**src/rtl/baccarat_pkg.sv**
```systemverilog
// Shared types, Baccarat rule constants and small score/card helpers for the round controller.
package baccarat_pkg;

  typedef enum logic [3:0] {
    S_IDLE,
    S_P1,
    S_D1,
    S_P2,
    S_D2,
    S_EVAL,
    S_P3,
    S_BDEC,
    S_D3,
    S_DONE
  } state_t;

  localparam logic [3:0] NATURAL_MIN     = 4'd8;
  localparam logic [3:0] PLAYER_DRAW_MAX = 4'd5;
  localparam logic [3:0] BANKER_STAND    = 4'd7;

  // Face cards, tens and "no card" all count as zero.
  function automatic logic [3:0] card_value(input logic [3:0] rank);
    return (rank >= 4'd1 && rank <= 4'd9) ? rank : 4'd0;
  endfunction

  // Out-of-range scores are treated as 9.
  function automatic logic [3:0] clamp_score(input logic [3:0] score);
    return (score > 4'd9) ? 4'd9 : score;
  endfunction

endpackage

```
**src/rtl/baccarat_round_ctrl_if.sv**
```systemverilog
// Controller <-> datapath/board bundle: scores and third-card rank in, load strobes and lights out.
interface baccarat_round_ctrl_if;

  logic [3:0] pscore_out;
  logic [3:0] dscore_out;
  logic [3:0] pcard3_out;
  logic       load_pcard1;
  logic       load_pcard2;
  logic       load_pcard3;
  logic       load_dcard1;
  logic       load_dcard2;
  logic       load_dcard3;
  logic       player_win_light;
  logic       dealer_win_light;
  logic       round_done;

  modport master (
    input  pscore_out, dscore_out, pcard3_out,
    output load_pcard1, load_pcard2, load_pcard3,
    output load_dcard1, load_dcard2, load_dcard3,
    output player_win_light, dealer_win_light, round_done
  );

  modport slave (
    output pscore_out, dscore_out, pcard3_out,
    input  load_pcard1, load_pcard2, load_pcard3,
    input  load_dcard1, load_dcard2, load_dcard3,
    input  player_win_light, dealer_win_light, round_done
  );

endinterface

```
**src/rtl/banker_draw_rule.sv**
```systemverilog
// Banker third-card decision: plain "draw on 0-5" when the player stood, tableau otherwise.
module banker_draw_rule
  import baccarat_pkg::*;
(
  input  logic [3:0] dscore,
  input  logic [3:0] pcard3,
  input  logic       player_drew,
  output logic       draw
);

  logic [3:0] d;
  assign d = clamp_score(dscore);

  always_comb begin
    draw = 1'b0;
    if (!player_drew) begin
      draw = (d <= PLAYER_DRAW_MAX);
    end else if (d < BANKER_STAND) begin
      case (d)
        4'd0, 4'd1, 4'd2: draw = 1'b1;
        4'd3:             draw = (pcard3 != 4'd8);
        4'd4:             draw = (pcard3 >= 4'd2 && pcard3 <= 4'd7);
        4'd5:             draw = (pcard3 >= 4'd4 && pcard3 <= 4'd7);
        4'd6:             draw = (pcard3 >= 4'd6 && pcard3 <= 4'd7);
        default:          draw = 1'b0;
      endcase
    end
  end

endmodule

```
**src/rtl/baccarat_round_ctrl.sv**
```systemverilog
// One-round Baccarat sequencer: deals P1/D1/P2/D2, applies natural and tableau rules, holds the result.
module baccarat_round_ctrl
  import baccarat_pkg::*;
(
  input  logic                   slow_clock,
  input  logic                   reset,
  baccarat_round_ctrl_if.master  bus
);

  state_t     state, state_next;
  logic [3:0] p, d, pcard3_value;
  logic       in_bdec, banker_draw;

  assign p            = clamp_score(bus.pscore_out);
  assign d            = clamp_score(bus.dscore_out);
  assign pcard3_value = card_value(bus.pcard3_out);
  assign in_bdec      = (state == S_BDEC);

  banker_draw_rule u_banker_draw_rule (
    .dscore      (bus.dscore_out),
    .pcard3      (pcard3_value),
    .player_drew (in_bdec),
    .draw        (banker_draw)
  );

  always_ff @(posedge slow_clock) begin
    if (reset) state <= S_IDLE;
    else       state <= state_next;
  end

  always_comb begin
    state_next           = S_IDLE;
    bus.load_pcard1      = 1'b0;
    bus.load_pcard2      = 1'b0;
    bus.load_pcard3      = 1'b0;
    bus.load_dcard1      = 1'b0;
    bus.load_dcard2      = 1'b0;
    bus.load_dcard3      = 1'b0;
    bus.player_win_light = 1'b0;
    bus.dealer_win_light = 1'b0;
    bus.round_done       = 1'b0;
    case (state)
      S_IDLE: state_next = S_P1;
      S_P1: begin bus.load_pcard1 = 1'b1; state_next = S_D1; end
      S_D1: begin bus.load_dcard1 = 1'b1; state_next = S_P2; end
      S_P2: begin bus.load_pcard2 = 1'b1; state_next = S_D2; end
      S_D2: begin bus.load_dcard2 = 1'b1; state_next = S_EVAL; end
      // Shared rule instance sees player_drew=0 here, so it reduces to "banker draws on 0-5".
      S_EVAL: begin
        if (p >= NATURAL_MIN || d >= NATURAL_MIN) state_next = S_DONE;
        else if (p <= PLAYER_DRAW_MAX)            state_next = S_P3;
        else if (banker_draw)                     state_next = S_D3;
        else                                      state_next = S_DONE;
      end
      S_P3: begin bus.load_pcard3 = 1'b1; state_next = S_BDEC; end
      S_BDEC: state_next = banker_draw ? S_D3 : S_DONE;
      S_D3: begin bus.load_dcard3 = 1'b1; state_next = S_DONE; end
      S_DONE: begin
        state_next           = S_DONE;
        bus.round_done       = 1'b1;
        bus.player_win_light = (p >= d);
        bus.dealer_win_light = (d >= p);
      end
      default: state_next = S_IDLE;
    endcase
  end

endmodule

```
**src/flat_wrapper.sv**
```systemverilog
// flat-port wrapper written by rule: the top's interface ports become plain ports
module baccarat_round_ctrl_flat import baccarat_pkg::*;
  (slow_clock, reset, bus_pscore_out, bus_dscore_out, bus_pcard3_out, bus_load_pcard1, bus_load_pcard2, bus_load_pcard3, bus_load_dcard1, bus_load_dcard2, bus_load_dcard3, bus_player_win_light, bus_dealer_win_light, bus_round_done);
  baccarat_round_ctrl_if bus_i ();
  input  logic slow_clock;
  input  logic reset;
  input wire logic [$bits(bus_i.pscore_out)-1:0] bus_pscore_out;
  input wire logic [$bits(bus_i.dscore_out)-1:0] bus_dscore_out;
  input wire logic [$bits(bus_i.pcard3_out)-1:0] bus_pcard3_out;
  output wire logic [$bits(bus_i.load_pcard1)-1:0] bus_load_pcard1;
  output wire logic [$bits(bus_i.load_pcard2)-1:0] bus_load_pcard2;
  output wire logic [$bits(bus_i.load_pcard3)-1:0] bus_load_pcard3;
  output wire logic [$bits(bus_i.load_dcard1)-1:0] bus_load_dcard1;
  output wire logic [$bits(bus_i.load_dcard2)-1:0] bus_load_dcard2;
  output wire logic [$bits(bus_i.load_dcard3)-1:0] bus_load_dcard3;
  output wire logic [$bits(bus_i.player_win_light)-1:0] bus_player_win_light;
  output wire logic [$bits(bus_i.dealer_win_light)-1:0] bus_dealer_win_light;
  output wire logic [$bits(bus_i.round_done)-1:0] bus_round_done;
  assign bus_i.pscore_out = bus_pscore_out;
  assign bus_i.dscore_out = bus_dscore_out;
  assign bus_i.pcard3_out = bus_pcard3_out;
  assign bus_load_pcard1 = bus_i.load_pcard1;
  assign bus_load_pcard2 = bus_i.load_pcard2;
  assign bus_load_pcard3 = bus_i.load_pcard3;
  assign bus_load_dcard1 = bus_i.load_dcard1;
  assign bus_load_dcard2 = bus_i.load_dcard2;
  assign bus_load_dcard3 = bus_i.load_dcard3;
  assign bus_player_win_light = bus_i.player_win_light;
  assign bus_dealer_win_light = bus_i.dealer_win_light;
  assign bus_round_done = bus_i.round_done;
  baccarat_round_ctrl u_core (.slow_clock(slow_clock), .reset(reset), .bus(bus_i));
endmodule
```
**config.mk**
```make
export PLATFORM = ihp-sg13g2
export DESIGN_NAME = baccarat_round_ctrl_flat
export DESIGN_NICKNAME = d
export VERILOG_FILES = /design/src/rtl/baccarat_pkg.sv /design/src/rtl/baccarat_round_ctrl_if.sv /design/src/rtl/banker_draw_rule.sv /design/src/rtl/baccarat_round_ctrl.sv /design/src/flat_wrapper.sv
export SDC_FILE = /design/constraint.sdc
export NUM_CORES = 1
export LEC_CHECK = 0
export BUFFER_PORTS_ARGS = -buffer_cell sg13g2_buf_4
export CORE_AREA = 20 20 83 86
export DETAILED_ROUTE_END_ITERATION = 12
export DIE_AREA = 0 0 103 106
export GPL_TIMING_DRIVEN = 0
export SYNTH_ARGS = -nofsm -noshare
export SYNTH_HDL_FRONTEND = slang
export SYNTH_SLANG_ARGS = --single-unit
```
**constraint.sdc**
```tcl
create_clock -name slow_clock -period 1.9 [get_ports slow_clock]
set_clock_uncertainty 0.15 [all_clocks]
set_input_delay 0.095 -clock slow_clock [delete_from_list [all_inputs] [get_ports slow_clock]]
set_output_delay 0.095 -clock slow_clock [all_outputs]
set_load 0.05 [all_outputs]
```
==> run summary, run 1 <==
H-tree level count: 1
warnings from Yosys: 1
R2R setup slack: 0.86 ns
Required @ worst endpoint: 1.65 ns
CTS resizes: 0
Clock Pin Slew Worst Setup and Hold Paths: 0.03 ns
Die Span Y: 106 um
clk sinks: 4
first-pass GRT wire length: 3.51 mm
post-synthesis sequential element count: 4
crit path DAT: 1.08 ns
Least-Margin Pin Slew: 0.152 ns
Avg Cell Area, Syn: 10.4 um^2
die footprint: 0.0109 mm^2
Leakage: 167 nW
library cells used by synthesis: 15
GPL Wtd Cong: 0.547
Initial Utilization: 0.225
CTS Buf Count: 3
vias: 588
FMAX: 755 MHz
gr usage total: 0.0291
Tapcell Cnt: 0
R2R depth: 5
period utilisation layout: 0.697
I/O pins: 23
total congestion overflow: 0
vias in the first global route: 611
Core ar.: 0.00377 mm^2
Worst VDD drop: 1.16 mV
CP Class: reg -> out
Final ANT Viol Nets: 0
TritonCTS clock tree: built
Fin. Hold Viols: 0
Final min period: 1.32 ns
Routed WL per cell: 20.0 um
# rows: 16
clock tree buffer depth: 2
RR Startpoint: u_core.state[3]
largest net degree at the start of global routing: 8
DP HPWL: 1.88 mm
Largest Register: u_core.state
worst skew pair latency: 0.13 ns
initial antenna violation count: 0
number of antenna diodes: 0
Critical Path Start Type: flip-flop
Finish-stage setup viols: 0
drt drc: 0
postcts setup bufs: 0
synthesized instance count: 82
hold crit path type: in -> reg
CTS Root Buffer Type: buf_2
Sum Neg Setup Slack: 0 ns
Slew Limit Fails: 0
max-fanout violation count: 0
RSZ-0062 raised after global routing: no
first-pass detailed-route iteration total: 2
power density over the cells: 217 mW/mm^2
terminus of the critical flop-to-flop path: u_core.state[0]
initial DRC count: 22
# nets final: 126
MaxCap Viol Count: 0
max reg flops: 4
Die Wd: 103 um
sequential fraction of the synthesis area: 0.231
port bufs: 22
CP Max Fanout: 7
Hold Path End: u_core.state[3]
Vias/cell: 5.35
largest registers: u_core.state x4
hold depth: 3
CP endpoint kind: output port
Synth Cell Area: 849 um^2
total power draw: 0.265 mW
synthesis-to-layout area growth: 43.4%
Post-CTS Hold Buffers: 0
Hold Startpoint: reset
final WL: 2.20 mm
share of cells above drive strength 1: 0.227
outcome: completed
Slew HR: 0.939
[worst max-delay path by stage]
stage                           end       startpoint  slack [ns]
3_5_place_dp   bus_player_win_light  u_core.state[3]        0.72
6_report       bus_player_win_light  u_core.state[3]        0.58
3_3_place_gp   bus_player_win_light  u_core.state[3]        0.75
4_1_cts        bus_player_win_light  u_core.state[3]        0.57
2_1_floorplan  bus_player_win_light  u_core.state[3]        0.73
5_1_grt        bus_player_win_light  u_core.state[3]        0.44
[critical path: stages, from the launching register on]
cell and delay [ns]:
dfrbpq_1 0.24, nor2b_1 0.20, nand2_1 0.15, a21oi_1 0.10, o21ai_1 0.06, nor2_1 0.06, buf_4 0.14
[placed cells by master (no fill, tap or decap)]
cell | Yosys | layout
a21o_1 | 1 | 1
a21oi_1 | 9 | 9
a221oi_1 | 1 | 1
and2_1 | 6 | 6
buf_2 | 0 | 3
buf_4 | 0 | 22
dfrbpq_1 | 4 | 4
inv_1 | 8 | 8
nand2_1 | 6 | 6
nand2b_1 | 8 | 8
nor2_1 | 13 | 13
nor2b_1 | 5 | 5
nor3_1 | 3 | 3
nor4_1 | 1 | 1
o21ai_1 | 14 | 14
or2_1 | 2 | 2
tiehi | 1 | 4
[per-stage QoR]
stage	utilization	setup WS, ns	cells	instance area [um^2]	hold WS (ns)
final	0.323	0.576	110	1220	0.0152
after global placement	0.315	0.746	107	1190	0.156
after global routing	0.323	0.438	110	1220	0.0195
after detailed placement	0.315	0.723	107	1190	0.156
after floorplan	-	0.732	85	871	0.0649
after CTS	0.323	0.567	110	1220	0.0141
[logic make-up (layout without fill, tap and decap cells)]
kind of cell	count (synthesis)	in the layout	synth area share
compound gates	25	25	0.278
buf+inv	8	33	0.0513
flops	4	4	0.231
other cells	1	4	0.00855
simple gates	44	44	0.432
[area by class of cell]
cell class | instances | area [um^2]
clock buffer | 3 | 27.2
fill | 262 | 2560
inverter | 8 | 43.5
multi-input combinational | 69 | 602
sequential | 4 | 196
tie | 4 | 29.0
timing repair buffer | 22 | 319
[Yosys cell counts]
cell       n  share of area
a21o_1     1          0.015
nor3_1     3          0.032
a221oi_1   1          0.017
a21oi_1    9          0.096
o21ai_1   14           0.15
nor2_1    13           0.11
nor2b_1    5          0.053
nor4_1     1          0.013
and2_1     6          0.064
inv_1      8          0.051
nand2b_1   8          0.085
tiehi      1         0.0085
or2_1      2          0.021
dfrbpq_1   4           0.23
nand2_1    6          0.051
[where the power goes]
part	switching (mW)	internal (mW)
Sequential	0.00657	0.122
Combinational	0.0455	0.0399
Clock	0.0200	0.0307
[layer usage]
metal / track usage / vias to the layer above / routed length, um
Metal2: 0.0607 / 259 / 993
Metal4: 0 / 0 / 12
Metal3: 0.0560 / 4 / 1200
Metal5: 0 / - / 0
Metal1: - / 325 / -
No activity file was read; power rests on OpenSTA's default activity.
==> run 2, diff against run 1 <==
--- a/config.mk
+++ b/config.mk
@@ -5,6 +5,7 @@
 export SDC_FILE = /design/constraint.sdc
 export NUM_CORES = 1
 export LEC_CHECK = 0
+export ABC_AREA = 1
 export BUFFER_PORTS_ARGS = -buffer_cell sg13g2_buf_4
 export CORE_AREA = 20 20 83 86
 export DETAILED_ROUTE_END_ITERATION = 12
==> constraint.sdc (replaced) <==
create_clock -name slow_clock -period 1.2 [get_ports slow_clock]
set_clock_uncertainty 0.15 [all_clocks]
set_input_delay 0.06 -clock slow_clock [delete_from_list [all_inputs] [get_ports slow_clock]]
set_output_delay 0.06 -clock slow_clock [all_outputs]
set_load 0.05 [all_outputs]
==> run summary, run 2 <==
crit path DAT: 0.89 ns (-0.19 ns)
total congestion overflow: 0 (unchanged)
worst path buffer plus inverter count: 2 (+1)
MaxCap Viol Count: 0 (unchanged)
vias: 557 (-5.3%)
power density over the cells: 314 mW/mm^2 (+44%)
FF/Latch Area: 196 um^2 (unchanged)
Slew HR: 0.931 (-0.00850)
CP Class: reg -> out
Synth Cell Area: 909 um^2 (+7.1%)
synth cell count leaders: nand2_1, nor2_1, inv_1
most frequent cells in the layout: buf_4, nand2_1, nor2_1
Metal2 WL: 1.40 mm (+41%)
RR Startpoint: u_core.state[0]
Routed WL per cell: 18.4 um (-8.1%)
CTS resizes: 0 (unchanged)
first-pass GRT wire length: 3.41 mm (-2.9%)
vias in the first global route: 594 (-2.8%)
Final WS setup: 0.103 ns (-0.473 ns)
H-tree level count: 1 (unchanged)
Vias/cell: 4.80 (-10%)
clk sinks: 4 (unchanged)
Final min period: 1.10 ns
Clk network pwr share: 0.199 (+0.007)
Die Wd: 103 um (unchanged)
first-pass detailed-route iteration total: 4 (+2)
# fillers: 270 (+3.1%)
GPL Wtd Cong: 0.495 (-9.4%)
Final ANT Viol Nets: 0 (unchanged)
drt drc: 0 (unchanged)
number of antenna diodes: 0 (unchanged)
Reg power frac: 0.479 (-0.006)
postcts setup bufs: 0 (unchanged)
I/O pins: 23 (unchanged)
Worst VDD drop: 2.97 mV (+160%)
initial DRC count: 22 (unchanged)
sw frac: 0.284 (+0.0115)
total power draw: 0.416 mW (+57%)
max reg flops: 4 (unchanged)
delay-heaviest family, CP: simple AND/OR/NAND/NOR gates
warnings from Yosys: 1 (unchanged)
port bufs: 22 (unchanged)
fin util: 0.351 (+0.0288)
Clock Pin Slew Worst Setup and Hold Paths: 0.03 ns (about the same)
terminus of the critical flop-to-flop path: u_core.state[0]
Least-Margin Pin Slew: 0.173 ns (+0.0213 ns)
RSZ-0062 raised after global routing: no
largest registers: u_core.state x4
Metal3 WL: 705 um (-41%)
R2R depth: 5 (unchanged)
max layer used: Metal4
clock tree buffer depth: 2 (unchanged)
gr usage total: 0.0282 (-0.000867)
CP endpoint kind: output port
crit path capture: bus_dealer_win_light
share of cells above drive strength 1: 0.397 (+0.169)
max-fanout violation count: 0 (unchanged)
Most used DFF post-synth: dfrbpq_1
sequential fraction of the synthesis area: 0.216 (-0.0152)
synthesis-to-layout area growth: 45.9%
initial antenna violation count: 0 (unchanged)
largest net degree at the start of global routing: 8 (unchanged)
Finish-stage setup viols: 0 (unchanged)
die footprint: 0.0109 mm^2 (unchanged)
Hold Slack: 0.00931 ns (-0.00588 ns)
Fin. Hold Viols: 0 (unchanged)
FMAX: 912 MHz
WP depth: 6 (unchanged)
pre-CTS setup slack: 0.158 ns (-0.565 ns)
most common cell in the synthesized netlist: nand2_1
Die Span Y: 106 um (unchanged)
Leakage: 158 nW (-5.4%)
outcome: completed
leading area contributor after synthesis: dfrbpq_1
Slew Limit Fails: 0 (unchanged)
Avg Cell Area, Syn: 10.3 um^2 (-0.25%)
Psw: 0.118 mW (+64%)
synthesized instance count: 88 (+7.3%)
CTS Buf Count: 3 (unchanged)
cell internal pwr: 0.298 mW (+55%)
cells along the critical path: nor2_1 > nand2_2 > nor2_2 > inv_1 > a21oi_2 > buf_4
Sum Neg Setup Slack: 0 ns (unchanged)
# rows: 16 (unchanged)
Crit-path slowest cell: dfrbpq_1
Initial Utilization: 0.241 (+0.0159)
critical path launch point: u_core.state[2]
Post-CTS Hold Buffers: 0 (unchanged)
post-synthesis sequential element count: 4 (unchanged)
library cells used by synthesis: 21 (+6)
Synth top area share: 0.216 (-0.0152)
final WL: 2.13 mm (-3.1%)
DP HPWL: 1.96 mm (+4.1%)
combinational fraction of design power: 0.322 (about the same)
worst skew pair latency: 0.14 ns (about the same)
commonest non-fill, non-tap cell in the layout: buf_4
Largest Register: u_core.state
Required @ worst endpoint: 0.99 ns (-0.66 ns)
hold crit path type: in -> reg
CP Max Fanout: 5 (-2)
# nets final: 132 (+4.8%)
CTS Root Buffer Type: buf_2
TritonCTS clock tree: built
synth top area cells: dfrbpq_1, nand2_1, nor2_1
period utilisation layout: 0.914
R2R setup slack: 0.14 ns (-0.72 ns)
Tapcell Cnt: 0 (unchanged)
Critical Path Max Stage Delay: 0.23 ns (about the same)
Core ar.: 0.00377 mm^2 (unchanged)
DR WL Metal4: 28 um (+130%)
Critical Path Start Type: flip-flop
multi-input logic area: 648 um^2 (+7.5%)
[run 2: changes by cell type after synthesis, moves of 2 or more]
cell	previous run	this run
nand2_1	6	14
o21ai_1	14	7
and2_1	6	0
nand2b_1	8	2
nand2_2	0	4
inv_1	8	11
inv_4	0	3
inv_2	0	2
nor2_2	0	2
or2_1	2	0
[run 2: how the worst min path moves through the flow]
stage / startpoint / cells after the start / to
after floorplan: reset / 2 / u_core.state[0]
after global placement: reset / 3 / u_core.state[0]
after detailed placement: reset / 3 / u_core.state[0]
after CTS: reset / 3 / u_core.state[0]
after global routing: reset / 3 / u_core.state[2]
final: reset / 3 / u_core.state[0]
[run 2: kinds of logic (layout without fill, tap and decap cells)]
group                  count (synthesis)  count (layout)  synth area share
AO/OA/AOI/OAI                         17              17             0.178
XOR/XNOR                               1               1            0.0160
buffers and inverters                 16              41             0.118
flip-flops                             4               4             0.216
other                                  1               4           0.00798
AND/OR/NAND/NOR                       49              49             0.465
[run 2: layout make-up]
cell class / instances / area share
Clock buffer: 3 / 0.0205
Timing Repair Buffer: 22 / 0.241
Tie cell: 4 / 0.0219
Multi-Input combinational cell: 67 / 0.488
Sequential cell: 4 / 0.148
Inverter: 16 / 0.0807
[run 2: power groups by stage]
stage,clock [mW],combinational [mW],sequential [mW]
6_report,0.0829,0.134,0.199
2_1_floorplan,0,0.0818,0.199
3_5_place_dp,0,0.134,0.201
4_1_cts,0.0843,0.135,0.199
3_3_place_gp,0,0.132,0.200
5_1_grt,0.0925,0.146,0.200
[run 2: per-layer routing]
layer   up-vias  track usage
Metal3        4       0.0326
Metal1      332            -
Metal5        -            0
Metal2      221       0.0892
Metal4        0            0
[run 2: worst register-to-register path, stage by stage (launching register included)]
cell and delay, ns:
dfrbpq_1 0.27, inv_1 0.13, nor3_2 0.15, o21ai_1 0.08, a22oi_1 0.08, a21oi_1 0.08
[run 2: through the flow]
step           cells  instance area (um^2)
5_1_grt          116                  1330
3_5_place_dp     113                  1300
2_1_floorplan     91                   976
6_report         116                  1330
3_3_place_gp     113                  1300
4_1_cts          116                  1320
==> run 3, diff against run 2 <==
==> constraint.sdc (replaced) <==
create_clock -name slow_clock -period 1.2 [get_ports slow_clock]
set_clock_uncertainty 0.15 [all_clocks]
set_input_delay 0.12 -clock slow_clock [delete_from_list [all_inputs] [get_ports slow_clock]]
set_output_delay 0.12 -clock slow_clock [all_outputs]
set_load 0.02 [all_outputs]
==> run summary, run 3 (same netlist as run 2, synthesis figures left out) <==
TritonCTS clock tree: built
Vias/cell: 4.92 (+2.6%)
CTS Buf Count: 3 (unchanged)
Tapcell Cnt: 0 (unchanged)
Die Wd: 103 um (unchanged)
worst skew pair latency: 0.13 ns (about the same)
first-pass detailed-route iteration total: 4 (unchanged)
Sum Neg Setup Slack: 0 ns (unchanged)
H-tree level count: 1 (unchanged)
cell internal pwr: 0.300 mW (+0.55%)
total power draw: 0.402 mW (-3.5%)
CP Max Fanout: 7 (+2)
DP Area: 0.00125 mm^2 (-3.5%)
Initial Utilization: 0.241 (unchanged)
Critical Path Max Stage Delay: 0.24 ns (about the same)
clock tree buffer depth: 2 (unchanged)
Least-Margin Pin Slew: 0.224 ns (+0.0506 ns)
Clk network pwr share: 0.200 (about the same)
Inst Count DP: 113 (unchanged)
CTS Root Buffer Type: buf_2
sw frac: 0.254 (-0.0297)
Worst VDD drop: 3.77 mV (+27%)
Slew Limit Fails: 0 (unchanged)
synthesis-to-layout area growth: 45.3%
Final ANT Viol Nets: 0 (unchanged)
Design Area, Final: 0.00132 mm^2 (-0.41%)
pre-CTS setup slack: 0.0711 ns (-0.0867 ns)
period utilisation layout: 0.947 (+0.0336)
first-pass GRT wire length: 3.66 mm (+7.4%)
vias: 586 (+5.2%)
share of cells above drive strength 1: 0.361 (-0.0352)
combinational fraction of design power: 0.306 (-0.016)
I/O pins: 23 (unchanged)
max reg flops: 4 (unchanged)
# fillers: 259 (-4.1%)
Reg power frac: 0.494 (+0.015)
Slew HR: 0.911 (-0.0202)
die footprint: 0.0109 mm^2 (unchanged)
R2R setup slack: 0.19 ns (+0.05 ns)
CP endpoint kind: output port
Hold Startpoint: reset
critical path launch point: u_core.state[0]
crit path DAT: 0.87 ns (-0.02 ns)
Crit-path slowest cell: dfrbpq_1
RR Startpoint: u_core.state[3]
FMAX: 880 MHz (-3.5%)
power density over the cells: 304 mW/mm^2 (-3.1%)
most frequent cells in the layout: buf_4, nand2_1, inv_1, nor2_1, a21oi_1
Routed WL per cell: 18.1 um (-1.4%)
hold crit path type: in -> reg
total congestion overflow: 0 (unchanged)
largest registers: u_core.state x4
initial DRC count: 12 (-45%)
cells along the critical path: inv_1 > nor4_1 > buf_4
CP Class: reg -> out
Finish-stage setup viols: 0 (unchanged)
DP HPWL: 1.89 mm (-3.3%)
Hold Slack: 0.0720 ns (+0.0627 ns)
outcome: completed
max-fanout violation count: 0 (unchanged)
gr usage total: 0.0297 (+0.00144)
initial antenna violation count: 0 (unchanged)
Fin. Hold Viols: 0 (unchanged)
# nets final: 135 (+2.3%)
largest net degree at the start of global routing: 8 (unchanged)
Critical Path Start Type: flip-flop
Clock Pin Slew Worst Setup and Hold Paths: 0.03 ns (about the same)
Post-Layout Cell Count: 119 (+2.6%)
port bufs: 22 (unchanged)
commonest non-fill, non-tap cell in the layout: buf_4
MaxCap Viol Count: 0 (unchanged)
Psw: 0.102 mW (-14%)
drt drc: 0 (unchanged)
Largest Register: u_core.state
RSZ-0062 raised after global routing: yes
clk sinks: 4 (unchanged)
Required @ worst endpoint: 0.93 ns (-0.06 ns)
Final WS setup: 0.0631 ns (-0.0403 ns)
Die Span Y: 106 um (unchanged)
GPL Wtd Cong: 0.495 (about the same)
vias in the first global route: 640 (+7.7%)
Leakage: 161 nW (+2.0%)
Final min period: 1.14 ns (+0.0403 ns)
fin util: 0.350 (-0.00144)
final WL: 2.16 mm (+1.2%)
Core ar.: 0.00377 mm^2 (unchanged)
# rows: 16 (unchanged)
number of antenna diodes: 0 (unchanged)
## run 3: changes by cell type in the layout (fill, tap and decap cells not counted), sizes merged
cell and delta:
buf +3
## run 3: worst max-delay path, delay by kind of cell (launching register included)
family | cells | cell delay, ns
simple gates | 1 | 0.21
flops | 1 | 0.24
buf+inv | 2 | 0.28
## run 3: cell type report
cell class	instances	area (um^2)	area share
repair buffers	25	350	0.265
inverters	16	107	0.0810
flip-flops and latches	4	198	0.150
tie cells	4	29.0	0.0220
clock buffers	3	27.2	0.0206
multi-input cells	67	610	0.462
## run 3: final timing paths
| check | to | cells past startpoint |
|---|---|---|
| worst max-delay path | bus_load_pcard2 | 3 |
| worst max register to register | u_core.state[0] | 7 |
| worst min register to register | u_core.state[0] | 4 |
| worst min-delay path | u_core.state[0] | 3 |
## run 3: power groups by stage
stage | sequential [mW] | combinational, mW | clock [mW]
after floorplan | 0.197 | 0.0670 | 0
after global placement | 0.198 | 0.117 | 0
after detailed placement | 0.199 | 0.120 | 0
after CTS | 0.197 | 0.120 | 0.0820
after global routing | 0.199 | 0.138 | 0.0901
final | 0.198 | 0.123 | 0.0803
## run 3: routing by layer
metal	wire, um	part of all wire	global-route usage	vias to the layer above
Metal5	0	0	0	-
Metal4	18	0.0083	0	0
Metal3	729	0.34	0.0362	8
Metal2	1410	0.65	0.0910	239
Metal1	-	-	-	339
## run 3: what timing repair did
item | 4_1_cts | 5_1_grt
hold buffers | 0 | 0
cloned | 0 | 0
endpoints found under the setup margin | 1 | 2
pin swaps | 0 | 4
resized for setup | 1 | 4
setup buffers | 0 | 3
